`src/rtl/byte_decode_stream.sv`:
```
// byte_decode_stream: streaming ByteDecode_d for the ML-KEM datapath.
// Unpacks little-endian d-bit fields from a byte stream, one coefficient
// per handshake, for 1..4 polynomials of 256 coefficients each.
//
// Ports:
//   clk_i, rst_i            clock, synchronous active-high reset
//   start_i, d_i, npoly_i   job start with field width and poly count
//   busy_o, done_o, err_o   job status (done/err are one-cycle pulses)
//   in_data_i/in_valid_i/in_ready_o        byte input handshake
//   coef_o/coef_valid_o/coef_ready_i       coefficient output handshake
//   coef_idx_o, poly_idx_o  position of coef_o within the job
module byte_decode_stream #(
    parameter int DMAX = 12
) (
    input  logic        clk_i,
    input  logic        rst_i,
    input  logic        start_i,
    input  logic [3:0]  d_i,
    input  logic [2:0]  npoly_i,
    output logic        busy_o,
    output logic        done_o,
    output logic        err_o,
    input  logic [7:0]  in_data_i,
    input  logic        in_valid_i,
    output logic        in_ready_o,
    output logic [11:0] coef_o,
    output logic        coef_valid_o,
    input  logic        coef_ready_i,
    output logic [7:0]  coef_idx_o,
    output logic [1:0]  poly_idx_o
);

    typedef enum logic [1:0] {
        S_IDLE,
        S_RUN,
        S_DONE
    } state_e;

    state_e      state_q, state_d;
    logic [3:0]  d_q, d_d;
    logic [2:0]  np_q, np_d;
    logic [19:0] acc_q, acc_d;
    logic [4:0]  cnt_q, cnt_d;
    logic [7:0]  cidx_q, cidx_d;
    logic [1:0]  pidx_q, pidx_d;
    logic        err_q, err_d;

    logic        run;
    logic [4:0]  d_ext;
    logic [11:0] mask12;
    logic [11:0] raw;
    logic        legal;
    logic        in_hs;
    logic        coef_hs;
    logic        last_poly;

    assign run   = (state_q == S_RUN);
    assign d_ext = {1'b0, d_q};

    // d never exceeds 12 while running, so the low 12 bits hold the field.
    assign mask12 = 12'hFFF >> (4'd12 - d_q);
    assign raw    = acc_q[11:0] & mask12;

    // Only d == 12 can exceed q; raw < 4096 < 2q needs one subtraction.
    always_comb begin
        coef_o = raw;
        if (d_q == 4'd12 && raw >= 12'd3329) begin
            coef_o = raw - 12'd3329;
        end
    end

    assign in_ready_o   = run && (cnt_q < d_ext);
    assign coef_valid_o = run && (cnt_q >= d_ext);
    assign in_hs        = in_ready_o && in_valid_i;
    assign coef_hs      = coef_valid_o && coef_ready_i;

    assign legal = (d_i != 4'd0) && (int'(d_i) <= DMAX)
                && (npoly_i != 3'd0) && (npoly_i <= 3'd4);

    assign last_poly = ({1'b0, pidx_q} == (np_q - 3'd1));

    assign busy_o     = run;
    assign done_o     = (state_q == S_DONE);
    assign err_o      = err_q;
    assign coef_idx_o = cidx_q;
    assign poly_idx_o = pidx_q;

    always_comb begin
        state_d = state_q;
        d_d     = d_q;
        np_d    = np_q;
        acc_d   = acc_q;
        cnt_d   = cnt_q;
        cidx_d  = cidx_q;
        pidx_d  = pidx_q;
        err_d   = 1'b0;
        unique case (state_q)
            S_IDLE: begin
                if (start_i) begin
                    if (legal) begin
                        d_d     = d_i;
                        np_d    = npoly_i;
                        acc_d   = '0;
                        cnt_d   = '0;
                        cidx_d  = '0;
                        pidx_d  = '0;
                        state_d = S_RUN;
                    end else begin
                        err_d = 1'b1;
                    end
                end
            end
            S_RUN: begin
                if (in_hs) begin
                    acc_d = acc_q | (20'(in_data_i) << cnt_q);
                    cnt_d = cnt_q + 5'd8;
                end else if (coef_hs) begin
                    acc_d  = acc_q >> d_q;
                    cnt_d  = cnt_q - d_ext;
                    cidx_d = cidx_q + 8'd1;
                    if (cidx_q == 8'd255) begin
                        if (last_poly) begin
                            pidx_d  = '0;
                            state_d = S_DONE;
                        end else begin
                            pidx_d = pidx_q + 2'd1;
                        end
                    end
                end
            end
            S_DONE: begin
                cidx_d  = '0;
                pidx_d  = '0;
                state_d = S_IDLE;
            end
            default: state_d = S_IDLE;
        endcase
    end

    always_ff @(posedge clk_i) begin
        if (rst_i) begin
            state_q <= S_IDLE;
            d_q     <= '0;
            np_q    <= '0;
            acc_q   <= '0;
            cnt_q   <= '0;
            cidx_q  <= '0;
            pidx_q  <= '0;
            err_q   <= 1'b0;
        end else begin
            state_q <= state_d;
            d_q     <= d_d;
            np_q    <= np_d;
            acc_q   <= acc_d;
            cnt_q   <= cnt_d;
            cidx_q  <= cidx_d;
            pidx_q  <= pidx_d;
            err_q   <= err_d;
        end
    end

endmodule

```
`config.mk`:
```
export PLATFORM = asap7
export DESIGN_NAME = byte_decode_stream
export DESIGN_NICKNAME = d
export VERILOG_FILES = /design/src/rtl/byte_decode_stream.sv
export SDC_FILE = /design/constraint.sdc
export NUM_CORES = 1
export LEC_CHECK = 0
export BUFFER_PORTS_ARGS = -buffer_cell BUFx4_ASAP7_75t_R
export CORE_UTILIZATION = 35
export CORNER = BC
export CTS_CLUSTER_DIAMETER = 50
export CTS_CLUSTER_SIZE = 14
export DETAILED_ROUTE_END_ITERATION = 8
export HOLD_SLACK_MARGIN = 6.0
export PLACE_DENSITY = 0.54
export SETUP_SLACK_MARGIN = 50.0
export SLEW_MARGIN = 40
export SYNTH_ARGS = -nofsm -noshare
export SYNTH_HDL_FRONTEND = slang
export SYNTH_SLANG_ARGS = --single-unit
```
`constraint.sdc`:
```
# times in ps, capacitances in fF
create_clock -name clk_i -period 450 [get_ports clk_i]
set_clock_uncertainty 20 [all_clocks]
set_input_delay 90 -clock clk_i [delete_from_list [all_inputs] [get_ports clk_i]]
set_output_delay 90 -clock clk_i [all_outputs]
set_load 2 [all_outputs]
```
==> results of run 1 <==
through the flow:
stage,utilization,worst slack (ps),std cells,hold WS [ps],cell area (µm²)
after detailed placement,0.388,63.8,716,23.7,72.1
final,0.401,55.6,738,23.7,74.5
after global routing,0.401,45.0,738,27.0,74.5
after global placement,0.388,67.8,716,23.2,72.1
after CTS,0.399,50.7,735,24.0,74.1
after floorplan,-,97.8,598,21.5,66.9
cells by family after synthesis:
| family | after synthesis | synth area share |
|---|---|---|
| XOR/XNOR | 14 | 0.0347 |
| AO/OA/AOI/OAI | 218 | 0.377 |
| AND/OR/NAND/NOR | 225 | 0.301 |
| flip-flops | 45 | 0.196 |
| buffers and inverters | 95 | 0.0877 |
| adder cells (fa/ha/maj) | 1 | 0.00305 |
power by group:
group	switching (W)	leakage [nW]	total, W	internal, W
Combinational	0.000124	43.4	0.000238	0.000114
Sequential	0.0000145	7.55	0.000178	0.000164
Clock	0.0000582	0.576	0.0000896	0.0000315
Total	0.000196	51.5	0.000506	0.000309
worst max-delay path: cells and delay by family (launching register included):
| kind | cells | cell delay, ps |
|---|---|---|
| buf+inv | 2 | 34 |
| xor+xnor | 1 | 26 |
| simple gates | 2 | 42 |
| compound gates | 4 | 78 |
| flops | 1 | 58 |
sequential cells by signal, indices dropped and copies added (netlist names):
signal      cells
cnt_q           5
coef_idx_o      8
err_o           1
np_q            3
poly_idx_o      2
d_q             4
state_q         2
acc_q          20
routing by layer:
| metal | up-vias | track usage | wire length, µm |
|---|---|---|---|
| M1 | 2235 | - | - |
| M4 | 40 | 0.0237 | 160 |
| M7 | - | 0 | 0 |
| M3 | 336 | 0.162 | 818 |
| M6 | 0 | 0 | 0 |
| M2 | 3116 | 0.197 | 691 |
| M5 | 2 | 0.0164 | 40 |
area by class of cell:
class,count,area (µm²),area share
clock inverter,3,0.262,0.00352
timing repair buffer,71,7.07,0.0950
clock buffer,5,0.510,0.00685
multi-input combinational,459,48.0,0.645
tap,100,2.92,0.0392
sequential,45,13.2,0.177
inverter,55,2.48,0.0333
worst paths after layout:
check | startpoint | cells after the start | endpoint | slack (ps)
worst max-delay path | d_q[1] | 9 | coef_o[7] | 56
worst min-delay path | coef_idx_o[6] | 1 | coef_idx_o[6] | 24
worst max register to register | d_q[0] | 12 | acc_q[13] | 83
worst min register to register | coef_idx_o[6] | 1 | coef_idx_o[6] | 24
repair_timing:
item | 4_1_cts | 5_1_grt
gates resized for setup | 8 | 4
setup buffers | 10 | 3
cloned | 1 | 0
pin swaps | 2 | 8
endpoints found under the setup margin | 12 | 6
hold buffers | 0 | 0
layout by cell type (no fill, tap or decap), types with 4 or more instances in the layout:
| master | synthesis | layout |
|---|---|---|
| XNOR2x2 | 9 | 9 |
| NOR2x1 | 23 | 23 |
| OR4x1 | 9 | 9 |
| AND2x2 | 43 | 43 |
| BUFx4 | 0 | 48 |
| DFFHQNx1 | 45 | 41 |
| AND3x1 | 41 | 41 |
| DFFHQNx2 | 0 | 4 |
| OAI21x1 | 13 | 13 |
| OR3x1 | 33 | 33 |
| BUFx3 | 7 | 23 |
| AO22x1 | 5 | 5 |
| INVx1 | 51 | 51 |
| OA21x2 | 26 | 27 |
| AOI211x1 | 9 | 9 |
| AO221x1 | 15 | 15 |
| NAND2x1 | 46 | 45 |
| XNOR2x1 | 5 | 5 |
| AO32x1 | 14 | 14 |
| AO21x1 | 51 | 51 |
| AOI21x1 | 24 | 24 |
| OR2x2 | 18 | 18 |
| AND4x1 | 8 | 8 |
| OA211x2 | 50 | 50 |
==> impl_metrics.ini, run 1 <==
[drt]
drtAntennaViolNets = 0
dr.pass1.iters = 4
wl_per_cell_um = 2.32
wirelength_um = 1710
drt_first_iter_violations = 155
avgViaCountPerCell = 7.76
num_vias = 5729
drcViolationCount = 0

[setup_path]
critPathCaptureType = output pin
cp-start-kind = flop
cp_slowest_stage_delay_ps = 58
crit_type = reg -> out
cp_max_fo = 8
worstPathCellList = AOI211x1, BUFx3, AOI221x1, OR3x1, OA31x2, OA21x2, AND4x1, XNOR2x2, BUFx6f
crit_required_ps = 340
arrival_ps = 284
critPathSlowestCell = DFFHQNx2

[final_layout]
area_growth_pct = 11.4
layout-drive-gt1-share = 0.379
antenna_cells = 0
fin_nets = 658
fill_cells = 1002

[sta]
hold_viol_final = 0
setup_viol = 0
tightest_slew_ps = 159
timing.final.crit_period_ps = 394
max_freq_mhz = 2540
slew_headroom = 0.504
post-route-period-util = 0.876
tns_ps = 0
grt_setup_unrepaired = yes
slew_violations = 0

[grt]
grt_pass1_wl_um = 2620
grt_max_degree = 35
grt_pass1_vias = 5053
grt_util_all_layers = 0.0823
gr-total-overflow = 0

[logic_synthesis]
synth-seq-cells = 45
synth_common_cells = AO21x1, INVx1, OA211x2, NAND2x1, DFFHQNx1
syn_avg_cell_area_um2 = 0.112
ys_async_sr_fraction = 0
synth_nets = 619
synth_flop_cell = DFFHQNx1
syn_area_um2 = 66.9
yosysTopAreaCell = DFFHQNx1
synthTopCellsByArea = DFFHQNx1, OA211x2, AO21x1
ys_seq_area_frac = 0.196
synth.top_cell.area_share = 0.196
synth_cell_types = 36
yosys_warnings = 1
postSynthCellCount = 598

[die]
core-area_um2 = 186
dieHeight_um = 15.8
start_util = 0.360
row_count = 50
die_x_um = 15.8
ios = 47
die_area_um2 = 250

[cts]
htreeDepth = 2
insertion_delay_ps = 46
cts_root_buf = BUFx4
cts_tree = done
clock_path_buffers = 2
clkTransAtPathRegs_ps = 22
cts.sinks = 45
cts_buffers = 5

[status]
run_status = finished, final reports clean

[placement]
dp.final_hpwl_um = 1310
portBuffers = 46
place.gp.congestion = 0.584

[power]
power.density_nw_per_um2 = 6790
power_w = 0.000506
leakagePower_nw = 51.5
ir_drop_v = 0.00190

[flow_run]
drv_cap = 0

[min_path]
holdCritPathClass = reg -> reg
Note: power is estimated with default switching activity, not from simulation.
==> run 2, diff against run 1 <==
--- a/config.mk
+++ b/config.mk
@@ -5,6 +5,7 @@
 export SDC_FILE = /design/constraint.sdc
 export NUM_CORES = 1
 export LEC_CHECK = 0
+export ABC_AREA = 1
 export BUFFER_PORTS_ARGS = -buffer_cell BUFx4_ASAP7_75t_R
 export CORE_UTILIZATION = 35
 export CORNER = BC
@@ -12,7 +13,7 @@
 export CTS_CLUSTER_SIZE = 14
 export DETAILED_ROUTE_END_ITERATION = 8
 export HOLD_SLACK_MARGIN = 6.0
-export PLACE_DENSITY = 0.54
+export PLACE_DENSITY = 0.53
 export SETUP_SLACK_MARGIN = 50.0
 export SLEW_MARGIN = 40
 export SYNTH_ARGS = -nofsm -noshare
==> impl_metrics.ini, run 2 <==
[setup_path]
crit_type = reg -> out
rr_endpoint = acc_q[5]
critPathCaptureType = output pin
worstPathCellList = BUFx3, XOR2x2, AOI21x1, INVx1, NOR2x1, NAND2x1, NOR2x1, INVx1, OAI21x1, BUFx6f, NAND2x1, OAI21x1, BUFx4
rrSetupSlack_ps = 64
r2r_start = d_q[1]
crit_family = buffers and inverters
cp-start-kind = flop
reg2reg_depth = 11
critPathSlowestCell = DFFHQNx2
cp_slowest_stage_delay_ps = 60
crit_required_ps = 340
cp_max_fo = 6
arrival_ps = 300
crit_buf_inv = 5

[die]
die_x_um = 17.1
dieHeight_um = 17.1
row_count = 55
ios = 47
start_util = 0.359
core-area_um2 = 224
die_area_um2 = 294

[cts]
cts.sinks = 45
insertion_delay_ps = 46
clock_path_buffers = 2
cts_buffers = 5
cts_tree = done
clkTransAtPathRegs_ps = 22
cts_root_buf = BUFx4
holdBufCountCts = 0
htreeDepth = 2

[sta]
grt_setup_unrepaired = yes
timing.final.crit_period_ps = 410
hold_viol_final = 0
slew_violations = 0
tightest_slew_ps = 165
max_freq_mhz = 2440
tns_ps = 0
slew_headroom = 0.486
worst_slack_ps = 39.9
setup_viol = 0
post-route-period-util = 0.911

[drt]
drt_first_iter_violations = 99
avgViaCountPerCell = 6.97
wirelength_um = 2010
drcViolationCount = 0
drtAntennaViolNets = 0
num_vias = 6397
dr.pass1.iters = 3
wl_per_cell_um = 2.18

[logic_synthesis]
ys_seq_area_frac = 0.164
synth-seq-cells = 45
synth_most_common_cell = NOR2x1
synth_common_cells = NOR2x1, OAI21x1, NAND2x1, AOI21x1, INVx1
synthSimpleGateAreaFrac = 0.350
synth_nets = 758
synth_comb_area_leader = compound AO/OA/AOI/OAI gates
syn_avg_cell_area_um2 = 0.109
synth_flop_cell = DFFHQNx1
syn_area_um2 = 80.2
synth_fa_ha_area_frac = 0.00582
synth.top_cell.area_share = 0.164
synthTopCellsByArea = DFFHQNx1, OAI21x1, NOR2x1
yosys_warnings = 1
synthXorXnorAreaFrac = 0.0400
yosysTopAreaCell = DFFHQNx1
postSynthCellCount = 737
ys_async_sr_fraction = 0
synth-compound-area-share = 0.350
synth_cell_types = 35

[placement]
pre_cts_ws_ps = 13.7
place.gp.congestion = 0.569
dp.final_hpwl_um = 1550
portBuffers = 46
placed_area_um2 = 86.3

[final_layout]
fin_nets = 828
largest_register_ffs = 20
fin_area_um2 = 92.8
final_cell_mix = NOR2x1, OAI21x1, NAND2x1
layout-drive-gt1-share = 0.275
regMostFlops = acc_q
regArea_um2 = 13.2
antenna_cells = 0
multi_input_area_um2 = 60.7
layout_commonest_cell = NOR2x1
area_growth_pct = 15.7
fill_cells = 1136

[min_path]
hold_end = coef_idx_o[7]
hold_start = coef_idx_o[7]
whs_path_depth = 1
holdCritPathClass = reg -> reg

[grt]
grt_pass1_vias = 6016
grt_pass1_wl_um = 3140
grt_util_all_layers = 0.0823
grt_max_degree = 23
gr-total-overflow = 0

[power]
power.density_nw_per_um2 = 7950
ir_drop_v = 0.00238
power_w = 0.000738
leakagePower_nw = 64.6

[flow_run]
drv_cap = 0

[status]
run_status = finished, final reports clean
[run 2: worst max-delay path by stage]
stage | from | endpoint | cells past startpoint
6_report | d_q[0] | coef_o[2] | 13
5_1_grt | d_q[0] | coef_o[3] | 13
4_1_cts | d_q[0] | coef_o[0] | 10
3_5_place_dp | d_q[2] | coef_o[7] | 10
3_3_place_gp | d_q[2] | coef_o[6] | 10
2_1_floorplan | d_q[0] | acc_q[16] | 16
[run 2: what timing repair did]
| action | in CTS | in global routing |
|---|---|---|
| hold endpoints to repair | 0 | 0 |
| gates cloned | 2 | 0 |
| gates resized for setup | 30 | 13 |
| setup endpoints to repair | 14 | 14 |
| pin swaps | 19 | 19 |
| setup buffers | 26 | 10 |
[run 2: report_power, final]
| part | switching [W] | internal, W |
|---|---|---|
| Sequential | 0.0000225 | 0.000175 |
| Combinational | 0.000247 | 0.000148 |
| Clock | 0.0000575 | 0.0000885 |
| Total | 0.000327 | 0.000411 |
[run 2: layout make-up]
cell class	count	area share
inverter	86	0.0429
multi-input combinational	568	0.654
tap	110	0.0346
sequential	45	0.142
clock buffer	8	0.0157
timing repair buffer	101	0.111
[run 2: metrics by stage]
stage               std cells  hold slack, ps   util
finish                    918            17.0  0.415
global route              918            17.6  0.415
CTS                       908            16.9  0.409
detailed placement        872            16.5  0.386
global placement          872            16.2  0.386
floorplan                 737            15.2      -
[run 2: kinds of logic after synthesis]
logic type,Yosys count
DFF,45
AOI/OAI and AO/OA,249
adders and majority gates,3
xor gates and xnor gates,20
buffers and inverters,125
and+or+nand+nor,295
[run 2: metal layers]
layer / GRT usage / vias to the layer above / wire length (µm) / share of wire
M6: 0 / 0 / 0 / 0
M3: 0.181 / 266 / 1070 / 0.54
M4: 0.0157 / 31 / 111 / 0.055
M5: 0.00990 / 0 / 21 / 0.010
M1: - / 2536 / - / -
M7: 0 / - / 0 / 0
M2: 0.188 / 3564 / 799 / 0.40
[run 2: worst register-to-register path, delay by kind of cell (launching register included)]
| family | cells | stage delay [ps] |
|---|---|---|
| simple gates | 4 | 94 |
| compound gates | 2 | 39 |
| fa+ha+maj | 2 | 84 |
| buf+inv | 3 | 83 |
| flops | 1 | 57 |
